===== src/rtl/bpfcpu_fetch_arb.sv =====
// Round-robin instruction-fetch arbiter: one code-memory read port shared by N_CORES cores,
// with a per-core fetch-budget watchdog. Define BPFCPU_FETCH_STATS_EN to build the stall counter.
module bpfcpu_fetch_arb #(
  parameter int N_CORES         = 4,
  parameter int CODE_ADDR_WIDTH = 10,
  parameter int INST_WIDTH      = 64,
  parameter int RD_LATENCY      = 1,
  parameter int BUDGET_WIDTH    = 16
) (
  input  logic                               clk,
  input  logic                               rst_n,
  input  logic [N_CORES-1:0]                 core_rd_en,
  input  logic [N_CORES*CODE_ADDR_WIDTH-1:0] core_rd_addr,
  output logic [N_CORES*INST_WIDTH-1:0]      core_inst_data,
  output logic [N_CORES-1:0]                 core_inst_valid,
  input  logic [N_CORES-1:0]                 core_start,
  input  logic [BUDGET_WIDTH-1:0]            budget,
  output logic [N_CORES-1:0]                 core_timeout,
  output logic                               mem_rd_en,
  output logic [CODE_ADDR_WIDTH-1:0]         mem_rd_addr,
  input  logic [INST_WIDTH-1:0]              mem_rd_data,
  output logic [31:0]                        stat_stall
);

  localparam int RR_W  = (N_CORES > 1) ? $clog2(N_CORES) : 1;
  localparam int TAG_D = RD_LATENCY + 1;

  logic [RR_W-1:0]                        rr_q, rr_d;
  logic [N_CORES-1:0]                     inflight_q, inflight_d;
  logic [N_CORES-1:0]                     locked_q, locked_d;
  logic [N_CORES-1:0][BUDGET_WIDTH-1:0]   fcount_q, fcount_d;
  logic [TAG_D-1:0][N_CORES-1:0]          tag_q, tag_d;
  logic                                   mem_rd_en_q, mem_rd_en_d;
  logic [CODE_ADDR_WIDTH-1:0]             mem_rd_addr_q, mem_rd_addr_d;
  logic [N_CORES-1:0][INST_WIDTH-1:0]     data_q, data_d;
  logic [N_CORES-1:0]                     valid_q, valid_d;
  logic [N_CORES-1:0]                     timeout_q, timeout_d;

  logic [N_CORES-1:0] elig, over, req, grant, ret;
  logic               found;
  int                 win;

  always_comb begin
    // NOTE: every signal written here gets a default first, so no path can infer a latch.
    elig          = '0;
    over          = '0;
    req           = '0;
    grant         = '0;
    found         = 1'b0;
    win           = 0;
    rr_d          = rr_q;
    mem_rd_addr_d = mem_rd_addr_q;
    data_d        = data_q;
    fcount_d      = fcount_q;
    ret           = tag_q[RD_LATENCY];

    // A start pulse re-arms the budget, so it also masks the over-budget test that cycle.
    for (int k = 0; k < N_CORES; k++) begin
      elig[k] = core_rd_en[k] && !inflight_q[k] && !locked_q[k];
      over[k] = (budget != '0) && (fcount_q[k] == budget) && !core_start[k];
      req[k]  = elig[k] && !over[k];
    end

    // Rotating priority: first scan rr..N-1, then wrap to 0..rr-1.
    for (int k = 0; k < N_CORES; k++) begin
      if (!found && req[k] && (k >= int'(rr_q))) begin
        found = 1'b1;
        win   = k;
      end
    end
    for (int k = 0; k < N_CORES; k++) begin
      if (!found && req[k]) begin
        found = 1'b1;
        win   = k;
      end
    end

    for (int k = 0; k < N_CORES; k++) begin
      grant[k] = found && (win == k);
      if (grant[k]) mem_rd_addr_d = core_rd_addr[k*CODE_ADDR_WIDTH +: CODE_ADDR_WIDTH];
      if (ret[k])   data_d[k] = mem_rd_data;
      if (core_start[k])
        fcount_d[k] = grant[k] ? BUDGET_WIDTH'(1) : '0;
      else if (grant[k] && (fcount_q[k] != '1))
        fcount_d[k] = fcount_q[k] + BUDGET_WIDTH'(1);
    end
    if (found) rr_d = (win == N_CORES - 1) ? '0 : RR_W'(win + 1);

    mem_rd_en_d = found;
    tag_d[0]    = grant;
    for (int s = 1; s < TAG_D; s++) tag_d[s] = tag_q[s-1];
    inflight_d  = (inflight_q & ~ret) | grant;
    valid_d     = ret;
    timeout_d   = elig & over;
    locked_d    = (locked_q | timeout_d) & ~core_start;
  end

  always_ff @(posedge clk or negedge rst_n) begin
    if (!rst_n) begin
      rr_q          <= '0;
      inflight_q    <= '0;
      locked_q      <= '0;
      fcount_q      <= '0;
      tag_q         <= '0;
      mem_rd_en_q   <= 1'b0;
      mem_rd_addr_q <= '0;
      // NOTE: the per-core instruction registers are reset too, so no core sees pre-reset data.
      data_q        <= '0;
      valid_q       <= '0;
      timeout_q     <= '0;
    end else begin
      // NOTE: non-blocking assignments make every flop sample the pre-edge values.
      rr_q          <= rr_d;
      inflight_q    <= inflight_d;
      locked_q      <= locked_d;
      fcount_q      <= fcount_d;
      tag_q         <= tag_d;
      mem_rd_en_q   <= mem_rd_en_d;
      mem_rd_addr_q <= mem_rd_addr_d;
      data_q        <= data_d;
      valid_q       <= valid_d;
      timeout_q     <= timeout_d;
    end
  end

  assign mem_rd_en       = mem_rd_en_q;
  assign mem_rd_addr     = mem_rd_addr_q;
  assign core_inst_data  = data_q;
  assign core_inst_valid = valid_q;
  assign core_timeout    = timeout_q;

`ifdef BPFCPU_FETCH_STATS_EN
  logic [31:0] stat_q, stat_d;
  logic [32:0] stat_sum;

  // Adds one per core that could have been granted but lost arbitration; saturates.
  always_comb begin
    stat_sum = {1'b0, stat_q};
    for (int k = 0; k < N_CORES; k++) begin
      if (req[k] && !grant[k]) stat_sum = stat_sum + 33'd1;
    end
    stat_d = stat_sum[32] ? '1 : stat_sum[31:0];
  end

  always_ff @(posedge clk or negedge rst_n) begin
    if (!rst_n) stat_q <= '0;
    else        stat_q <= stat_d;
  end

  assign stat_stall = stat_q;
`else
  assign stat_stall = '0;
`endif

endmodule


===== config.mk =====
export PLATFORM = ihp-sg13g2
export DESIGN_NAME = bpfcpu_fetch_arb
export DESIGN_NICKNAME = d
export VERILOG_FILES = /design/src/rtl/bpfcpu_fetch_arb.sv
export SDC_FILE = /design/constraint.sdc
export NUM_CORES = 1
export LEC_CHECK = 0
export BUFFER_PORTS_ARGS = -buffer_cell sg13g2_buf_2
export CORE_MARGIN = 17
export CORE_UTILIZATION = 55
export CTS_BUF_LIST = sg13g2_buf_8
export DETAILED_ROUTE_END_ITERATION = 6
export MAX_ROUTING_LAYER = Metal4
export PLACE_DENSITY_LB_ADDON = 0.2
export SYNTH_ARGS = -nofsm -noshare
export SYNTH_HDL_FRONTEND = slang
export SYNTH_SLANG_ARGS = --single-unit

===== constraint.sdc =====
create_clock -name clk -period 1.9 [get_ports clk]
set_input_delay 0.095 -clock clk [delete_from_list [all_inputs] [get_ports clk]]
set_output_delay 0.095 -clock clk [all_outputs]
set_load 0.02 [all_outputs]

## Word-level counts from Yosys, hierarchy flattened

Index checks and enable logic that the tools add are counted.
W data, S select, Z words.

- Register bits after elaboration: 357
- Bits in latches: 0
- RAM bits: 0
- Bits in read-only memories: 0
- Bits of input ports: 130
- Output and inout bits: 307
- Logic and storage cells: 143
- Memories: 0

- Add/sub/neg operators: 5
- Multiply operators: 0
- Divide/modulo/power cells: 0
- $lt $le $gt $ge: 3
- Eq/ne operators: 11
- Shifts and indexed selects: 0
- Mux-type cells: 32
- Bitwise gates (word level): 7
- Reductions and logical operators: 68

Operator list:

| cell | number |
|---|---|
| $mux W32 | 5 |
| $mux W16 | 8 |
| $add A16 B1 Y16 const B | 4 |
| $eq A16 B16 Y1 | 4 |
| $eq A32 B3 Y1 const B | 2 |
| $ne A16 B16 Y1 const B | 4 |
| $mux W10 | 4 |
| $logic_and A1 B1 Y1 | 38 |
| $eq A32 B2 Y1 const B | 1 |
| $logic_not A32 Y1 | 1 |
| $logic_not A1 Y1 | 23 |
| $reduce_bool A16 Y1 | 1 |
| $mux W1 | 13 |
| $and A4 B4 Y4 | 3 |
| $not A4 Y4 | 2 |
| $or A4 B4 Y4 | 2 |
| $reduce_bool A2 Y1 | 4 |
| $ge A1 B2 Y1 const A | 2 |
| $mux W2 | 2 |
| $reduce_bool A4 Y1 | 1 |
| $add A2 B2 Y2 const B | 1 |
| $ge A2 B2 Y1 const A | 1 |

## Logic depth before layout (Yosys ltp)

Gate-level depths: netlist of run 1.

- Depth in word-level cells: 36
- Depth in mapped cells: 14
- Gate-level depth less buffers: 9

## Least setup slack after synthesis of run 1

OpenSTA, ideal clock, no wires.

- Kind: flip-flop to flip-flop
- Start point: register fcount_q[1] in the netlist's numbering
- End point: register fcount_q[35] in the netlist's numbering
- Library setup time: 0.122 ns
- Data arrival time: 1.564 ns
- Required time: 1.778 ns
- Setup slack: 0.214 ns
- Stages on the path, launching flop included: 12
- Buffers on the path: 2
- Period minus slack after synthesis: 1.686 ns
- Path through: dfrbpq_1 > buf_8 > xnor2_1 > nand4_1 > or4_1 > o21ai_1 > nand4_1 > and2_1 > buf_8 > inv_16 > and4_1 > mux2_1

- Word-level cells in the longest chain between the ends: 34
- Elaborated cells between the ends (all ways): 41
- Those cells by class: eq/ne: 2; mux: 15; reduce/logical: 24

Ends and longest elaborated chain:

| what | RTL line | source |
|---|---|---|
| from (decl) | 31 | `logic [N_CORES-1:0][BUDGET_WIDTH-1:0] fcount_q, fcount_d;` |
| from (signal assigned) | 116 | `fcount_q <= fcount_d;` |
| $eq A16 B16 Y1 * | 60 | `over[k] = (budget != '0) && (fcount_q[k] == budget) && !core_start[k];` |
| $logic_and A1 B1 Y1 * (2 in series) | 60 |  |
| $logic_not A1 Y1 * | 61 | `req[k] = elig[k] && !over[k];` |
| $logic_and A1 B1 Y1 * | 61 |  |
| $logic_and A1 B1 Y1 | 66 | `if (!found && req[k] && (k >= int'(rr_q))) begin` |
| $mux W1 | 66 |  |
| $logic_not A1 Y1 | 66 |  |
| $logic_and A1 B1 Y1 (2 in series) | 66 |  |
| [16 not listed] | n/a |  |
| $mux W1 | 72 | `if (!found && req[k]) begin` |
| $logic_not A1 Y1 | 72 |  |
| $logic_and A1 B1 Y1 | 72 |  |
| $mux W32 | 72 |  |
| $eq A32 B3 Y1 | 79 | `grant[k] = found && (win == k);` |
| $logic_and A1 B1 Y1 * | 79 |  |
| $logic_and A1 B1 Y1 * | 84 | `else if (grant[k] && (fcount_q[k] != '1))` |
| $reduce_bool A2 Y1 (no line) * | n/a |  |

Every way passes the cells marked *; elsewhere a longest branch is shown, timed or not.
A chain may end at the register's enable or synchronous reset.

## Worst setup path after layout of run 1

- Start point: register fcount_q[1] in the netlist's numbering
- End point: register mem_rd_addr_q[9] (netlist: mem_rd_addr[9])

- Word-level cells in the longest chain between the ends: 35
- Elaborated cells between the ends (all ways): 49
- Those cells by class: eq/ne: 4; mux: 18; reduce/logical: 27

Ends and longest elaborated chain:

| what | RTL line | source |
|---|---|---|
| $eq A16 B16 Y1 * | 60 |  |
| $logic_and A1 B1 Y1 * (2 in series) | 60 |  |
| $logic_not A1 Y1 * | 61 |  |
| $logic_and A1 B1 Y1 * | 61 |  |
| $logic_and A1 B1 Y1 | 66 |  |
| $mux W1 | 66 |  |
| $logic_not A1 Y1 | 66 |  |
| $logic_and A1 B1 Y1 (2 in series) | 66 |  |
| [15 not listed] | n/a |  |
| $logic_and A1 B1 Y1 | 72 |  |
| $mux W1 | 72 |  |
| $logic_not A1 Y1 | 72 |  |
| $logic_and A1 B1 Y1 | 72 |  |
| $mux W32 | 72 |  |
| $eq A32 B2 Y1 | 79 |  |
| $logic_and A1 B1 Y1 | 79 |  |
| $mux W10 (3 in series) | 80 | `if (grant[k]) mem_rd_addr_d = core_rd_addr[k*CODE_ADDR_WIDTH +: CODE_ADDR_WIDTH];` |
| to (signal assigned) | 119 | `mem_rd_addr_q <= mem_rd_addr_d;` |
| to (decl) | 34 | `logic [CODE_ADDR_WIDTH-1:0] mem_rd_addr_q, mem_rd_addr_d;` |

Marks and branches as above.

==> results of run 1 <==
-- critical path: cells and delay by family (launching register included) --
family	cells	cell delay (ns)
XOR/XNOR	1	0.09
AO/OA/AOI/OAI	3	0.34
AND/OR/NAND/NOR	4	0.70
flip-flops	1	0.20
buffers and inverters	4	0.42
-- cells by family after synthesis --
| group | after synthesis |
|---|---|
| flip-flops | 357 |
| AND/OR/NAND/NOR | 304 |
| multiplexers | 290 |
| buffers and inverters | 170 |
| AO/OA/AOI/OAI | 110 |
| XOR/XNOR | 77 |
| other | 1 |
-- metrics by stage --
step	setup TNS (ns)	area, µm²
after floorplan	0	29800
after global placement	-0.306	34000
after detailed placement	-0.465	34000
after CTS	0	36400
after global routing	-0.745	37000
final	0	37000
-- power groups by stage --
stage	Sequential [mW]	Combinational, mW	Clock (mW)
2_1_floorplan	10.3	0.161	0
3_3_place_gp	10.2	0.415	0
3_5_place_dp	10.2	0.423	0
4_1_cts	10.1	0.508	4.08
5_1_grt	10.1	0.571	4.36
6_report	10.1	0.533	4.07
-- layer usage --
metal | share of wire | track usage
Metal2 | 0.51 | 0.295
Metal3 | 0.47 | 0.208
Metal4 | 0.027 | 0.00195
Metal5 | 0 | -
-- worst max-delay path by stage --
stage	end	slack, ns	cells after the start
6_report	mem_rd_addr[9]	0.01	12
5_1_grt	mem_rd_addr[9]	-0.07	12
4_1_cts	mem_rd_addr[3]	0.006	11
2_1_floorplan	fcount_q[35]	0.21	11
3_5_place_dp	fcount_q[49]	-0.09	11
3_3_place_gp	fcount_q[49]	-0.07	11
-- placed cells by master (no fill, tap or decap), types with 7 or more instances in the layout --
| master | count |
|---|---|
| a21o_1 | 16 |
| a21oi_1 | 25 |
| a221oi_1 | 12 |
| and2_1 | 13 |
| and4_1 | 18 |
| buf_1 | 204 |
| buf_2 | 446 |
| buf_8 | 70 |
| dfrbpq_1 | 339 |
| dfrbpq_2 | 18 |
| dlygate4sd3_1 | 73 |
| inv_1 | 36 |
| mux2_1 | 290 |
| nand2_1 | 30 |
| nand2b_1 | 7 |
| nand3_1 | 33 |
| nand4_1 | 31 |
| nor2_1 | 62 |
| nor2b_1 | 34 |
| nor4_1 | 13 |
| nor4_2 | 11 |
| o21ai_1 | 48 |
| or2_1 | 15 |
| or3_1 | 8 |
| tielo | 32 |
| xnor2_1 | 39 |
| xor2_1 | 38 |
-- what timing repair did --
item                                    4_1_cts  5_1_grt
gates resized for setup                       2       53
endpoints found under the hold margin       128       17
setup buffers                                 2       34
hold buffers                                 63       10
pin swaps                                     2       43
endpoints found under the setup margin       17       66
-- state kept, by name, summed over array words and instances (netlist names) --
| register | cells |
|---|---|
| core_inst_data | 256 |
| core_inst_valid | 4 |
| core_timeout | 4 |
| fcount_q | 64 |
| inflight_q | 4 |
| locked_q | 4 |
| mem_rd_addr | 10 |
| mem_rd_en | 1 |
| ret | 4 |
| rr_q | 2 |
| tag_d | 4 |
-- area by class of cell --
cell class,instances,area [µm²]
clock buffer,57,1340
clock inverter,2,12.7
fill,2246,15400
inverter,39,254
multi-input combinational,781,10600
sequential,357,17500
tie,32,232
timing repair buffer,741,7100
==> flow_summary.json, run 1 <==
{
  "synth_comb_area_leader": "multiplexers",
  "power-per-cell-area_mw_per_mm2": 398,
  "drive_above_1_share": 0.285,
  "drt_first_pass_iters": 5,
  "clockPowerShare": 0.276,
  "post-place-ws_ns": -0.0859,
  "setup_viol": 0,
  "slowest_delay_ns": 0.25,
  "max-cap-violations": 0,
  "layout-area-overhead-vs-synth_pct": 25.2,
  "antenna_left": 0,
  "cp-start-kind": "flip-flop",
  "synth_xor_area_frac": 0.0378,
  "p_int_mw": 12.6,
  "synth_top_area_frac": 0.591,
  "p_total_mw": 14.7,
  "avgSynthCellArea_um2": 22.6,
  "setup_slack_ns": 0.0138,
  "cts.htree.levels": 3,
  "ys_ff_latch": 357,
  "design.core.area_mm2": 0.0525,
  "hold_depth": 3,
  "port-buffer-count": 404,
  "swShare": 0.147,
  "stdcell_count": 2009,
  "relSlewSlack": 0.873,
  "die_h_um": 266,
  "synth_top_cells_by_count": "dfrbpq_1 (357), mux2_1 (290), buf_1 (79)",
  "die-area_mm2": 0.0708,
  "via_count": 12400,
  "ys_warn_count": 1,
  "ys.flop_type": "dfrbpq_1",
  "clock_sinks": 357,
  "wl_metal2_um": 36000,
  "fin_util": 0.706,
  "path_class": "flip-flop to flip-flop",
  "netlist_instances": 1309,
  "finClkSkew_ns": 0.0160,
  "routed_via_density": 6.19,
  "num_rows": 60,
  "cts_buffers": 54,
  "crit_chain": "xnor2_1 -> nand4_1 -> or4_1 -> o21ai_1 -> buf_2 -> nand4_1 -> buf_1 -> buf_4 -> buf_8 -> or2_1 -> o21ai_1 -> a221oi_1",
  "yosysMostFrequentCell": "dfrbpq_1",
  "route.detailed.drc": 0,
  "root_buffer": "buf_8",
  "taps": 0,
  "antenna_found_initial": 0,
  "combPwrFrac": 0.036,
  "overflow": 0,
  "gp_congestion": 0.678,
  "place.detailed.instances": 1841,
  "r2r_slack_ns": 0.01,
  "crit_arrival_ns": 2.05,
  "totalWireLength_um": 70900,
  "grt_first_pass_wirelength_um": 101000,
  "critPathSlowestCell": "or4_1",
  "hold_end": "mem_rd_addr[4]",
  "worstPathRequired_ns": 2.06,
  "clock_path_buffers": 3,
  "grt_pass1_vias": 12800,
  "dr_wl_metal3_um": 33000,
  "path_clk_slew_ns": 0.03,
  "p_seq_frac": 0.688,
  "ys_types": 37,
  "reg2reg_to": "mem_rd_addr[9]",
  "tightest_slew_ns": 0.318,
  "drv_fanout": 0,
  "hpwl_um": 55600,
  "drtIter0Drc": 703,
  "hold_violations": 0,
  "worst_hold_path_type": "primary input to flip-flop",
  "wl_metal4_um": 1910,
  "track_usage": 0.171,
  "antenna-diode-count": 0,
  "startpoint": "fcount_q[1]",
  "yosys-top-cells-area": "dfrbpq_1 (59%), mux2_1 (18%), buf_1 (1.9%), xnor2_1 (1.9%), xor2_1 (1.9%)",
  "cp_max_fo": 6,
  "die_w_um": 266,
  "num_io_pins": 437,
  "synth_top_area_cell": "dfrbpq_1",
  "switching_power_mw": 2.16,
  "grt_max_degree": 9,
  "p_leak_nw": 1250,
  "seq_area_frac_synth": 0.591,
  "clkLatencyLatePin_ns": 0.31,
  "wl_per_cell_um": 35.3,
  "min_from": "core_rd_addr[34]",
  "outcome": "completed",
  "irDropWorstVdd_uv": 4550,
  "yosys-mux-area-fraction": 0.178,
  "synth_compound_area_frac": 0.0386,
  "syn_area_mm2": 0.0296,
  "cp-end-kind": "flip-flop",
  "whs_ns": 0.0224,
  "start_util": 0.564,
  "finalCriticalPeriod_ns": 1.89,
  "worstRegToRegCells": 12,
  "period_share": 0.993,
  "reg2reg_from": "fcount_q[1]",
  "synth_simple_gate_area_frac": 0.100,
  "rsz0062_at_grt": "yes",
  "fmax_ghz": 0.530,
  "tritoncts": "built",
  "nets": 2136,
  "slew_violations": 0
}
Note: power is estimated with default switching activity, not from simulation.
==> inputs of run 2 (changes only) <==
- CELL_PAD_IN_SITES_DETAIL_PLACEMENT: not set -> 0
- CELL_PAD_IN_SITES_GLOBAL_PLACEMENT: not set -> 1
- CORE_MARGIN: 17 -> not set
- CORE_UTILIZATION: 55 -> 41
- clock period: 1.9 -> 1.58 ns (I/O delays scaled with it)
==> flow_summary.json, run 2 (synthesis results as in run 1) <==
{
  "power-per-cell-area_mw_per_mm2": 458,
  "track_usage": 0.145,
  "drive_above_1_share": 0.294,
  "rsz0062_at_grt": "yes",
  "grtUsagemetal3": 0.179,
  "clock_path_buffers": 3,
  "p_int_mw": 15.2,
  "via_count": 12600,
  "grt_max_degree": 9,
  "clockPowerShare": 0.277,
  "min_from": "core_rd_addr[4]",
  "crit_arrival_ns": 2.06,
  "worstRegToRegCells": 12,
  "slew_violations": 0,
  "violations": "setup timing",
  "most-common-layout-cells": "buf_2 (448), dfrbpq_1 (337), buf_1 (299)",
  "worstPathRequired_ns": 1.77,
  "worst_hold_path_type": "primary input to flip-flop",
  "finClkSkew_ns": 0.0133,
  "cts_buffers": 54,
  "routed_via_density": 5.82,
  "reg2reg_to": "fcount_q[0]",
  "clock_sinks": 357,
  "fmax_ghz": 0.536,
  "root_buffer": "buf_8",
  "clkLatencyLatePin_ns": 0.32,
  "place.detailed.instances": 1963,
  "outcome": "finished, violations left",
  "antenna_found_initial": 0,
  "cp-start-kind": "flip-flop",
  "antenna-diode-count": 0,
  "startpoint": "fcount_q[41]",
  "hold_violations": 0,
  "num_io_pins": 437,
  "endpoint": "fcount_q[0]",
  "drv_fanout": 0,
  "wl_per_cell_um": 35.4,
  "period_share": 1.18,
  "post-place-ws_ns": -0.338,
  "multiInputGateArea_mm2": 0.0108,
  "die-area_mm2": 0.0922,
  "die_h_um": 304,
  "layout-area-overhead-vs-synth_pct": 31.9,
  "metal4_usage": 0.000968,
  "grt.busiest_layer": "Metal2",
  "combPwrFrac": 0.041,
  "cp-end-kind": "flip-flop",
  "antenna_left": 0,
  "whs_ns": 0.0353,
  "setup_tns_ns": -16.56,
  "taps": 0,
  "finalCriticalPeriod_ns": 1.87,
  "grtUsagemetal2": 0.247,
  "gp_congestion": 0.758,
  "setup_viol": 82,
  "fill_cells": 3740,
  "stdcell_count": 2162,
  "die_w_um": 304,
  "swShare": 0.150,
  "overflow": 0,
  "relSlewSlack": 0.872,
  "r2r_slack_ns": -0.29,
  "cts.htree.levels": 3,
  "largest_reg_flops": 256,
  "tightest_slew_ns": 0.321,
  "p_leak_nw": 2290,
  "switching_power_mw": 2.69,
  "seq_area_mm2": 0.0175,
  "start_util": 0.417,
  "final_common_cell": "buf_2",
  "grt_first_pass_wirelength_um": 110000,
  "setup_slack_ns": -0.287,
  "num_rows": 70,
  "drtIter0Drc": 564,
  "totalWireLength_um": 76600,
  "reg2reg_from": "fcount_q[41]",
  "p_seq_frac": 0.683,
  "grt_pass1_vias": 13700,
  "irDropWorstVdd_uv": 10000,
  "hpwl_um": 60800,
  "drt_first_pass_iters": 5,
  "design.core.area_mm2": 0.0710,
  "max-cap-violations": 0,
  "path_class": "flip-flop to flip-flop",
  "tritoncts": "built",
  "cp_max_fo": 4,
  "port-buffer-count": 404,
  "nets": 2289,
  "route.detailed.drc": 0,
  "path_clk_slew_ns": 0.04
}
## run 2: cell count changes in the layout (fill, tap and decap cells not counted), moves of 9 or more
cell	change
dlygate4sd3_1	+23
buf_8	+18
a21oi_1	-9
a21oi_2	+9
buf_4	+12
buf_1	+95
## run 2: how the worst min path moves through the flow
stage / slack, ns / depth (start not counted) / endpoint
after floorplan: 0.18 / 0 / core_inst_data[0]
after global placement: 0.18 / 0 / ret[0]
after detailed placement: 0.18 / 0 / ret[3]
after CTS: 0.002 / 4 / mem_rd_addr[4]
after global routing: 0.002 / 4 / mem_rd_addr[4]
final: 0.04 / 4 / mem_rd_addr[4]
## run 2: power groups by stage
stage | clock [mW] | sequential [mW] | combinational, mW
2_1_floorplan | 0 | 12.3 | 0.193
3_3_place_gp | 0 | 12.3 | 0.553
3_5_place_dp | 0 | 12.3 | 0.561
4_1_cts | 5.00 | 12.2 | 0.719
5_1_grt | 5.31 | 12.2 | 0.786
6_report | 4.94 | 12.2 | 0.726
## run 2: per-stage QoR
stage | util | total power [mW] | instance area (µm²)
after global routing | 0.550 | 18.3 | 39000
final | 0.550 | 17.9 | 39000
after detailed placement | 0.494 | 12.9 | 35100
after CTS | 0.545 | 17.9 | 38700
after floorplan | - | 12.5 | 29900
after global placement | 0.494 | 12.9 | 35000
## run 2: layout make-up
class	instances	share of cell area
clock inverters	2	0.000325
flip-flops and latches	357	0.449
inverters	39	0.00651
multi-input cells	781	0.275
repair buffers	894	0.228
tie cells	32	0.00595
clock buffers	57	0.0344
## run 2: critical path: stages, from the launching register on
cell and delay [ns]:
dfrbpq_2 0.20, xor2_1 0.11, or4_1 0.24, nor4_2 0.21, buf_1 0.12, a21o_1 0.15, nand3_1 0.09, buf_4 0.10
buf_1 0.08, a21o_2 0.17, buf_8 0.09, mux2_1 0.13, o21ai_1 0.05
## run 2: routing by layer
metal	vias up	routed length [µm]
Metal4	0	1060
Metal1	6496	-
Metal2	5939	39400
Metal5	-	0
Metal3	147	36100
## run 2: repair_timing
action,4_1_cts,5_1_grt
pin swaps,53,45
endpoints found under the setup margin,83,87
cloned,0,0
resized for setup,78,41
setup buffers,41,22
hold buffers,95,1
hold endpoints to repair,268,1
